**config.mk**
```make
export PLATFORM = asap7
export DESIGN_NAME = button_debouncer
export DESIGN_NICKNAME = d
export VERILOG_FILES = /design/src/rtl/button_debouncer.sv
export SDC_FILE = /design/constraint.sdc
export NUM_CORES = 1
export LEC_CHECK = 0
export ABC_AREA = 1
export BUFFER_PORTS_ARGS = -buffer_cell BUFx2_ASAP7_75t_R
export CAP_MARGIN = 10
export CORE_MARGIN = 1
export CORE_UTILIZATION = 34
export CORNER = WC
export DETAILED_ROUTE_END_ITERATION = 16
export HOLD_SLACK_MARGIN = 12.0
export SLEW_MARGIN = 20
export SYNTH_ARGS = -nofsm -noshare
export SYNTH_HDL_FRONTEND = slang
export SYNTH_SLANG_ARGS = --single-unit
export TNS_END_PERCENT = 10
```
**constraint.sdc**
```tcl
# times in ps, capacitances in fF
create_clock -name clk -period 443 [get_ports clk]
set_input_delay 22.15 -clock clk [delete_from_list [all_inputs] [get_ports clk]]
set_output_delay 22.15 -clock clk [all_outputs]
set_load 2 [all_outputs]
```
**src/rtl/button_debouncer.sv**
```systemverilog
// Push-button debouncer: four-state qualify FSM with abort counter.
// Optional two-flop input synchronizer enabled by DEBOUNCE_SYNC_EN.
module button_debouncer #(
    parameter logic [15:0] CNT_MAX = 16'd50000
) (
    input  logic       clk,
    input  logic       reset,
    input  logic       pb_in,
    output logic       pb_out,
    output logic       busy,
    output logic [7:0] bounce_cnt
);

    // bit1 = debounced level, bit0 ^ bit1 = qualifying
    typedef enum logic [1:0] {
        LOW      = 2'b00,
        CHK_HIGH = 2'b01,
        HIGH     = 2'b11,
        CHK_LOW  = 2'b10
    } state_t;

    state_t      state, state_n;
    logic [15:0] cnt, cnt_n;
    logic [7:0]  bnc_n;
    logic        s;
    logic        at_max;
    logic        bnc_sat;

`ifdef DEBOUNCE_SYNC_EN
    logic sync1, sync2;

    always_ff @(posedge clk) begin
        if (reset) begin
            sync1 <= 1'b0;
            sync2 <= 1'b0;
        end else begin
            sync1 <= pb_in;
            sync2 <= sync1;
        end
    end

    assign s = sync2;
`else
    assign s = pb_in;
`endif

    assign at_max  = (cnt == CNT_MAX - 16'd1);
    assign bnc_sat = &bounce_cnt;

    always_comb begin
        state_n = state;
        cnt_n   = cnt;
        bnc_n   = bounce_cnt;
        unique case (state)
            LOW: begin
                if (s) begin
                    state_n = CHK_HIGH;
                    cnt_n   = '0;
                end
            end
            CHK_HIGH: begin
                if (!s) begin
                    state_n = LOW;
                    cnt_n   = '0;
                    if (!bnc_sat)
                        bnc_n = bounce_cnt + 8'd1;
                end else if (at_max) begin
                    state_n = HIGH;
                    cnt_n   = '0;
                end else begin
                    cnt_n = cnt + 16'd1;
                end
            end
            HIGH: begin
                if (!s) begin
                    state_n = CHK_LOW;
                    cnt_n   = '0;
                end
            end
            CHK_LOW: begin
                if (s) begin
                    state_n = HIGH;
                    cnt_n   = '0;
                    if (!bnc_sat)
                        bnc_n = bounce_cnt + 8'd1;
                end else if (at_max) begin
                    state_n = LOW;
                    cnt_n   = '0;
                end else begin
                    cnt_n = cnt + 16'd1;
                end
            end
        endcase
    end

    always_ff @(posedge clk) begin
        if (reset) begin
            state      <= LOW;
            cnt        <= '0;
            bounce_cnt <= '0;
        end else begin
            state      <= state_n;
            cnt        <= cnt_n;
            bounce_cnt <= bnc_n;
        end
    end

    assign pb_out = state[1];
    assign busy   = state[1] ^ state[0];

endmodule

```
==> results of run 1 <==
-- cells in the final DEF, fill, tap and decap left out, drive strengths merged, types with 2 or more instances in the layout --
cell type and count:
AOI21 18, OR3 2, OAI21 13, XNOR2 2
NOR2 24, AND3 12, DFFHQN 26, INV 32
BUF 23, AO21 5, AND2 12, NAND2 30
NOR3 2, XOR2 4, NAND3 11
-- critical path, stage by stage, from the launching register on --
cell and delay (ps):
DFFHQNx1 108, NOR2x1 42, NAND2x1 42, AOI21x1 51
NAND3x1 60, INVx1 26, NAND2x1 26, AND3x1 41
-- worst paths after layout --
path / cells after the start / slack (ps) / startpoint / endpoint
worst max register to register: 7 / 21 / cnt[0] / cnt[11]
worst min-delay path: 5 / 16 / reset / bounce_cnt[6]
worst max-delay path: 7 / 21 / cnt[0] / cnt[11]
worst min register to register: 1 / 86 / bounce_cnt[5] / bounce_cnt[5]
-- per-layer routing --
| metal | track usage [%] | share of wire [%] | vias up |
|---|---|---|---|
| M7 | 0 | 0 | - |
| M6 | 0 | 0 | 0 |
| M5 | 0.727 | 1.4 | 0 |
| M4 | 1.43 | 5.2 | 8 |
| M3 | 8.94 | 49 | 46 |
| M2 | 10.2 | 44 | 822 |
| M1 | - | - | 667 |
-- per-stage QoR --
step                      hold slack (ps)  cell area [um^2]
after floorplan                      56.2              24.4
after global placement               64.1              26.5
after detailed placement             65.5              26.5
after CTS                            14.8              27.2
after global routing                 16.8              27.2
final                                15.6              27.2
-- synthesized netlist by cell type, types with 3 or more instances --
| master | count | share of area, % |
|---|---|---|
| NOR2x1 | 23 | 8.2 |
| INVx1 | 28 | 5.0 |
| NAND2x1 | 29 | 10 |
| DFFHQNx1 | 26 | 31 |
| AND2x2 | 12 | 4.3 |
| BUFx2 | 5 | 1.5 |
| AND3x1 | 12 | 4.3 |
| NAND3x1 | 11 | 7.2 |
| XOR2x2 | 4 | 2.6 |
| INVx2 | 3 | 0.72 |
| OAI21x1 | 13 | 6.2 |
| AO21x1 | 5 | 1.8 |
| AOI21x1 | 18 | 8.6 |
-- registers in the layout (all words and copies together), names as in the netlist --
name	count
state	2
cnt	16
bounce_cnt	8
-- power by group through the flow --
stage                     Sequential, mW  Combinational [mW]  Clock [mW]
after floorplan                   0.0580             0.00763           0
after global placement            0.0581             0.00851           0
after global routing              0.0559             0.00961      0.0276
after detailed placement          0.0581             0.00850           0
after CTS                         0.0558             0.00911      0.0264
final                             0.0558             0.00902      0.0254
-- cells by family after synthesis --
logic type / Yosys count / share of synthesized area [%]
AND/OR/NAND/NOR: 94 / 38.0
buffers and inverters: 40 / 9.25
AO/OA/AOI/OAI: 38 / 17.7
flip-flops: 26 / 31.0
XOR/XNOR: 6 / 3.94
-- area by class of cell --
type | count | share of cell area [%]
multi-input combinational | 138 | 53.6
sequential | 26 | 27.9
tap | 62 | 6.65
inverter | 32 | 5.47
timing repair buffer | 19 | 5.15
clock buffer | 4 | 1.23
==> results.md, run 1 <==
- Post-Syn Area: between 20 and 25 um^2
- Post-cts gate resize count: 0
- Switching share of power: about a quarter
- Asr flop ratio synth: 0%
- DRC: 0
- Inserted Clock Buffers: 3
- M4 WL: roughly 19 um
- Core outline area: about 71 um^2
- # H-tree levels: 1
- Vias in the first global route: roughly 1,500
- Chip height: 10.5 um
- Starting Density: 34.6%
- Max Root-Sink Buffers: 2
- Total placed cells including tap cells: between 200 and 300
- GRT Total Usage: under 10%
- Cell count after synthesis: just over 200
- P_int: between 0.06 and 0.07 mW
- Vias: 1,543
- Syn_nets: between 200 and 250
- Max Clk Rate: between 2000 and 2500 MHz
- Clock sink count: 26
- Status: complete, no violations
- Nets: approximately 220
- Fin util: 38.6%
- Cts hold-fix bufs: 5
- Leak: between 300 and 400 nW
- Clock skew: between 10 and 15 ps
- Pre-antenna DRT Iters: 2
- Initial DRC count: 15
- Min Tclk post-route: between 400 and 500 ps
- Period Utilization, post-route: ~95%
- Crit path DAT: between 400 and 500 ps
- Share of cells above drive strength 1: between 20 and 25%
- Setup_tns: 0 ps
- DP HPWL: approximately 290 um
- Max-cap violations: 0
- CTS tree: done
- Worst-path clk slew: 73 ps
- Synth warn: 1
- Crit start category: register
- VDD IR max: roughly 1100 uV
- Combinational group share of total power: between 10% and 20%
- Slew headroom: between 60 and 70%
- DRT Wirelength: about 360 um
- Netlist cell types: 24
- Final antenna-violating net count: 0
- PwrDens: 3320 nW/um^2
- Total power: roughly 0.09 mW
- Final hold viol count: 0
- First-pass GRT wire length: about 650 um
- Setup CP Type: register to register
- Die Span X: between 10 and 15 um
- M2 WL: 158 um
- Layout overhead on the synthesized area: 11.3%
- Die area: between 100 and 150 um^2
- Final setup viols: 0
- Area of the multi-input gates: between 10 and 15 um^2
- Diodes inserted: 0
- Avg Cell Area, Syn: about 0.12 um^2
- Clock Latency Late Sink: 78 ps
- Clock power frac: about 28%
- Storage cell area: 7.58 um^2
- Seq/Total Area, Yosys: 31.0%
- NetSw: roughly 0.023 mW
- Worst min path class: input port to register
- Wire per inst: about 1.3 um
- IO Pins: 13
- Main flop type after synthesis: DFFHQNx1
- #FFs+latches synth: 26
- Seq pwr share: 61.9%
- Fin cells: between 200 and 300
- Filler cell count: 351
- Buffers on Ports: 12
- RSZ-0062 raised after global routing: false
- M3 WL: between 150 and 200 um
- Remaining global-route overflow: 0
- DR vias/cell: 5.49
- Critical path capture point type: register
- Setup ws final: about 21 ps
- GPL Wtd Cong: around 0.5
- Final Max Slew Viols: 0
- Maximum fanout along the worst path: 8
- Root Buffer: BUFx2
- Setup WS pre-CTS: ~30 ps
- Setup Fix Bufs, Post-CTS: 0
- Slew @ Worst Pin: 122 ps
- Standard-cell rows: 31
- Worst EP required: approximately 500 ps
- Largest net degree at the start of global routing: 15
(Power assumes the default switching activity.)
==> run 2: changes to the inputs <==
CORE_ASPECT_RATIO = 1.75   (was not set)
MAX_ROUTING_LAYER = M5   (was not set)
==> results.md, run 2 (synthesized netlist as in run 1, its figures left out) <==
- Status: complete, no violations
- Slew headroom: 66.9% (+5.0 points)
- DRC: 0 (unchanged)
- Die Span X: 8.41 um (-20%)
- Combinational group share of total power: 9.7% (-0.3 points)
- P_int: 0.0711 mW (+6.1%)
- Initial DRC count: 42 (+27)
- Reg2reg start: state[0]
- R2R Path End: bounce_cnt[0]
- Final antenna-violating net count: 0 (unchanged)
- Min Tclk post-route: 414 ps (-7.84 ps)
- Share of cells above drive strength 1: 23.1% (+0.70 points)
- Diodes inserted: 0 (unchanged)
- Slew @ Worst Pin: 106 ps (-16.0 ps)
- Inserted Clock Buffers: 3 (unchanged)
- Setup_tns: 0 ps (unchanged)
- Standard-cell rows: 41 (+32%)
- Worst reg2reg path depth: 8 (+1)
- Critical path capture point type: register
- Vias in the first global route: 1,545 (+2.0%)
- RSZ-0062 raised after global routing: false
- GRT Total Usage: 6.26% (+1.9 points)
- Nets: 225 (+0.90%)
- NetSw: 0.0227 mW (-0.92%)
- Period Utilization, post-route: 93.5% (-1.8 points)
- Worst-path cell chain: INVx1 > NAND2x1 > AOI21x1 > INVx2 > NAND2x2 > NOR2x2 > AND2x2 > NOR2x1
- Worst-path clk slew: 41 ps (-32 ps)
- Crit start category: register
- IO Pins: 13 (unchanged)
- Worst min path class: input port to register
- GPL Wtd Cong: 0.569 (+14%)
- Remaining global-route overflow: 0 (unchanged)
- CP peak stage delay: 116 ps (+8 ps)
- Pre-antenna DRT Iters: 2 (unchanged)
- R2R setup slack: 29 ps (+8 ps)
- Filler cell count: 390 (+11%)
- Die area: 111 um^2 (+1.2%)
- Final instance area: 28.0 um^2 (+2.9%)
- Max reg flops: 16 (unchanged)
- VDD IR max: 1190 uV (+10%)
- Hold slack: 15.2 ps (-0.412 ps)
- Final hold viol count: 0 (unchanged)
- Max-cap violations: 0 (unchanged)
- Final setup viols: 0 (unchanged)
- Leak: 306 nW (+1.6%)
- Total power: 0.0941 mW (+4.3%)
- Chip height: 13.2 um (+26%)
- Clock Latency Late Sink: 78 ps (about the same)
- Switching share of power: 24.1% (-1.3 points)
- CTS tree: done
- Core outline area: 70.5 um^2 (about the same)
- Clock skew: 4.33 ps (-6.49 ps)
- Commonest non-fill, non-tap cell in the layout: NAND2x1
- Largest register by flop count: cnt
- Final Max Slew Viols: 0 (unchanged)
- First-pass GRT wire length: 667 um (+3.3%)
- Post-cts gate resize count: 0 (unchanged)
- Layout overhead on the synthesized area: 14.6%
- Starting Density: 34.6% (about the same)
- Largest net degree at the start of global routing: 15 (unchanged)
- Maximum fanout along the worst path: 7 (-1)
- Setup CP Type: register to register
- Fin util: 39.7% (+1.1 points)
- Most frequent cells in the layout: NAND2x1 (29), INVx1 (28), DFFHQNx1 (26)
- PwrDens: 3360 nW/um^2 (+1.3%)
- Critical Path Slowest Stage Cell: DFFHQNx1
- Buffers on Ports: 12 (unchanged)
- Clock power frac: 31.1% (+3.0 points)
- Crit path DAT: 475 ps (about the same)
- Worst Min Path Start: pb_in
- Biggest regs: cnt x16, bounce_cnt x8, state x2
- Worst EP required: 504 ps (+7 ps)
- Launch point of the worst path: state[0]
- Critical Path Sink: bounce_cnt[0]
- DRT Wirelength: 403 um (+11%)
- Root Buffer: BUFx4
- # H-tree levels: 1 (unchanged)
- DP HPWL: 348 um (+21%)
- Placed Area: 27.3 um^2 (+3.0%)
- DR vias/cell: 4.90 (-11%)
- Clock sink count: 26 (unchanged)
- Wire per inst: 1.33 um (+3.2%)
- Max Root-Sink Buffers: 2 (unchanged)
- Vias: 1,486 (-3.7%)
- Max Clk Rate: 2420 MHz (+1.9%)
- Seq pwr share: 59.2% (-2.7 points)
-- run 2: cell count changes in the layout (fill, tap and decap cells not counted), sizes merged --
cell and change:
BUF +2
-- run 2: layer usage --
layer	vias to the layer above	GRT usage (%)	wire length (um)
M3	21	12.4	252
M2	788	7.82	133
M1	671	-	-
M5	0	1.34	6
M6	0	-	0
M7	-	-	0
M4	6	1.00	12
-- run 2: worst min-delay path by stage --
stage                                to  slack [ps]  depth (start not counted)
after floorplan                 cnt[15]          56                          2
after global placement    bounce_cnt[1]          65                          2
after detailed placement  bounce_cnt[1]          65                          2
after CTS                      state[0]          15                          3
after global routing           state[0]          14                          3
final                          state[0]          15                          3
-- run 2: cell type report --
cell class | count | area, um^2 | share of cell area, %
multi-input combinational | 138 | 14.6 | 52.1
sequential | 26 | 7.58 | 27.1
tap | 82 | 2.39 | 8.54
timing repair buffer | 21 | 1.53 | 5.47
inverter | 32 | 1.49 | 5.31
clock buffer | 4 | 0.423 | 1.51
-- run 2: critical path: cells and delay by family, from the launching register on --
kind                   cells  cell delay (ps)
AND/OR/NAND/NOR            5              167
flip-flops                 1              116
buffers and inverters      2               79
AO/OA/AOI/OAI              1               34
-- run 2: power groups by stage --
stage / combinational (mW) / sequential [mW] / clock, mW
after floorplan: 0.00763 / 0.0580 / 0
after global placement: 0.00878 / 0.0581 / 0
after detailed placement: 0.00878 / 0.0581 / 0
after CTS: 0.00927 / 0.0557 / 0.0302
after global routing: 0.00970 / 0.0557 / 0.0316
final: 0.00915 / 0.0557 / 0.0292
-- run 2: what timing repair did --
action	in CTS	in global routing
hold endpoints to repair	7	0
setup buffers	0	0
hold buffers	4	0
setup endpoints to repair	0	0
-- run 2: stage by stage --
step | worst slack (ps) | std cells
5_1_grt | 9.23 | 303
3_3_place_gp | 27.4 | 295
3_5_place_dp | 26.5 | 295
4_1_cts | 26.1 | 303
6_report | 28.9 | 303
2_1_floorplan | 59.6 | 204
==> run 3: changes to the inputs <==
CORE_ASPECT_RATIO = 0.7   (was 1.75)
SETUP_SLACK_MARGIN = 15.0   (was not set)
==> results.md, run 3 (synthesized netlist as in run 1, its figures left out) <==
- Status: complete, no violations
- VDD IR max: 1070 uV (-10%)
- DRC: 0 (unchanged)
- Root Buffer: BUFx2
- Biggest regs: cnt x16, bounce_cnt x8, state x2
- Fin util: 40.6% (+0.87 points)
- Wire per inst: 1.42 um (+6.6%)
- Core outline area: 68.2 um^2 (-3.4%)
- Die area: 110 um^2 (-0.72%)
- Nets: 232 (+3.1%)
- Vias: 1,596 (+7.4%)
- Filler cell count: 361 (-7.4%)
- Slew @ Worst Pin: 105 ps (-0.941 ps)
- Slew headroom: 67.2% (+0.29 points)
- Worst Min Path Start: reset
- Most frequent cells in the layout: NAND2x1 (29), INVx1 (28), BUFx2 (28)
- Buffers on Ports: 12 (unchanged)
- Final antenna-violating net count: 0 (unchanged)
- PwrDens: 3310 nW/um^2 (-1.4%)
- Hold slack: 22.2 ps (+7.03 ps)
- Diodes inserted: 0 (unchanged)
- Final Max Slew Viols: 0 (unchanged)
- Vias in the first global route: 1,444 (-6.5%)
- Worst min path class: input port to register
- Area of the multi-input gates: 14.6 um^2 (unchanged)
- Reg2reg start: state[0]
- Share of cells above drive strength 1: 25.4% (+2.4 points)
- Max reg flops: 16 (unchanged)
- Setup_tns: 0 ps (unchanged)
- Storage cell area: 7.58 um^2 (unchanged)
- GRT Total Usage: 6.04% (-0.22 points)
- M3 WL: 156 um (-38%)
- Setup CP Type: register to register
- Clock Latency Late Sink: 78 ps (about the same)
- M2 WL: 211 um (+59%)
- Crit start category: register
- First-pass GRT wire length: 658 um (-1.3%)
- DRT Wirelength: 394 um (-2.2%)
- Largest net degree at the start of global routing: 15 (unchanged)
- # H-tree levels: 1 (unchanged)
- Starting Density: 35.8% (+1.2 points)
- Pre-antenna DRT Iters: 2 (unchanged)
- IO Pins: 13 (unchanged)
- Launch point of the worst path: state[0]
- M4 WL: 17 um (+42%)
- Max-cap violations: 0 (unchanged)
- Inserted Clock Buffers: 3 (unchanged)
- Crit path DAT: 475 ps (about the same)
- Setup ws final: 32.4 ps (+3.44 ps)
- Commonest non-fill, non-tap cell in the layout: NAND2x1
- Min Tclk post-route: 411 ps (-3.44 ps)
- Die Span X: 12.1 um (+44%)
- Initial DRC count: 28 (-33%)
- Chip height: 9.09 um (-31%)
- Worst-path clk slew: 72 ps (+31 ps)
- Period Utilization, post-route: 92.7% (-0.78 points)
- Leak: 317 nW (+3.9%)
- Worst EP required: 507 ps (+3 ps)
- Setup WS pre-CTS: 32.1 ps (+5.55 ps)
- CTS tree: done
- Clock skew: 9.62 ps (+5.29 ps)
- DP HPWL: 315 um (-9.3%)
- Clock sink count: 26 (unchanged)
- Max Root-Sink Buffers: 2 (unchanged)
- Layout overhead on the synthesized area: 13.2%
- Largest register by flop count: cnt
- Total power: 0.0915 mW (-2.7%)
- Remaining global-route overflow: 0 (unchanged)
- Critical path capture point type: register
- Standard-cell rows: 25 (-39%)
- GPL Wtd Cong: 0.547 (-3.9%)
- Max Clk Rate: 2440 MHz (+0.84%)
- Final setup viols: 0 (unchanged)
- DR vias/cell: 5.74 (+17%)
- Final hold viol count: 0 (unchanged)
- Maximum fanout along the worst path: 7 (unchanged)
- RSZ-0062 raised after global routing: false
==> run 3: path summary, 6_finish.rpt <==
check                                      to  depth (start not counted)  slack (ps)
worst max-delay path            bounce_cnt[0]                          8          32
worst min-delay path            bounce_cnt[6]                          5          22
worst max register to register  bounce_cnt[0]                          8          32
worst min register to register  bounce_cnt[5]                          1          84
==> run 3: where the power goes <==
| part | internal, mW | total, mW | switching, mW |
|---|---|---|---|
| clock | 0.00869 | 0.0254 | 0.0167 |
| sequential | 0.0550 | 0.0557 | 0.000649 |
| combinational | 0.00427 | 0.0104 | 0.00593 |
==> run 3: per-layer routing <==
metal  part of all wire, %  vias up  track usage, %
M1                       -      685               -
M5                     2.3        0           0.913
M2                      54      856            12.7
M7                       0        -               -
M4                     4.3       11            1.51
M3                      40       44            7.50
M6                       0        0               -
==> run 3: through the flow <==
step	cell area [um^2]	std cells
2_1_floorplan	24.4	204
3_3_place_gp	26.6	266
3_5_place_dp	26.6	266
4_1_cts	27.3	275
5_1_grt	27.6	278
6_report	27.6	278
==> run 3: timing repair <==
item | in CTS | in global routing
endpoints found under the setup margin | 0 | 4
hold endpoints to repair | 8 | 0
setup buffers | 0 | 3
resized for setup | 0 | 0
hold buffers | 5 | 0
==> run 3: worst max-delay path, stage by stage, from the launching register on <==
cell      delay (ps)
DFFHQNx1         121
INVx1             46
NAND2x1           21
AOI21x1           34
INVx2             30
NAND2x2           39
NOR2x2            45
AND2x2            43
NOR2x1            16
==> run 3: area by class of cell <==
type | count | area share (%)
tap | 50 | 5.27
sequential | 26 | 27.4
timing repair buffer | 28 | 7.96
multi-input combinational | 138 | 52.7
clock buffer | 4 | 1.21
inverter | 32 | 5.38
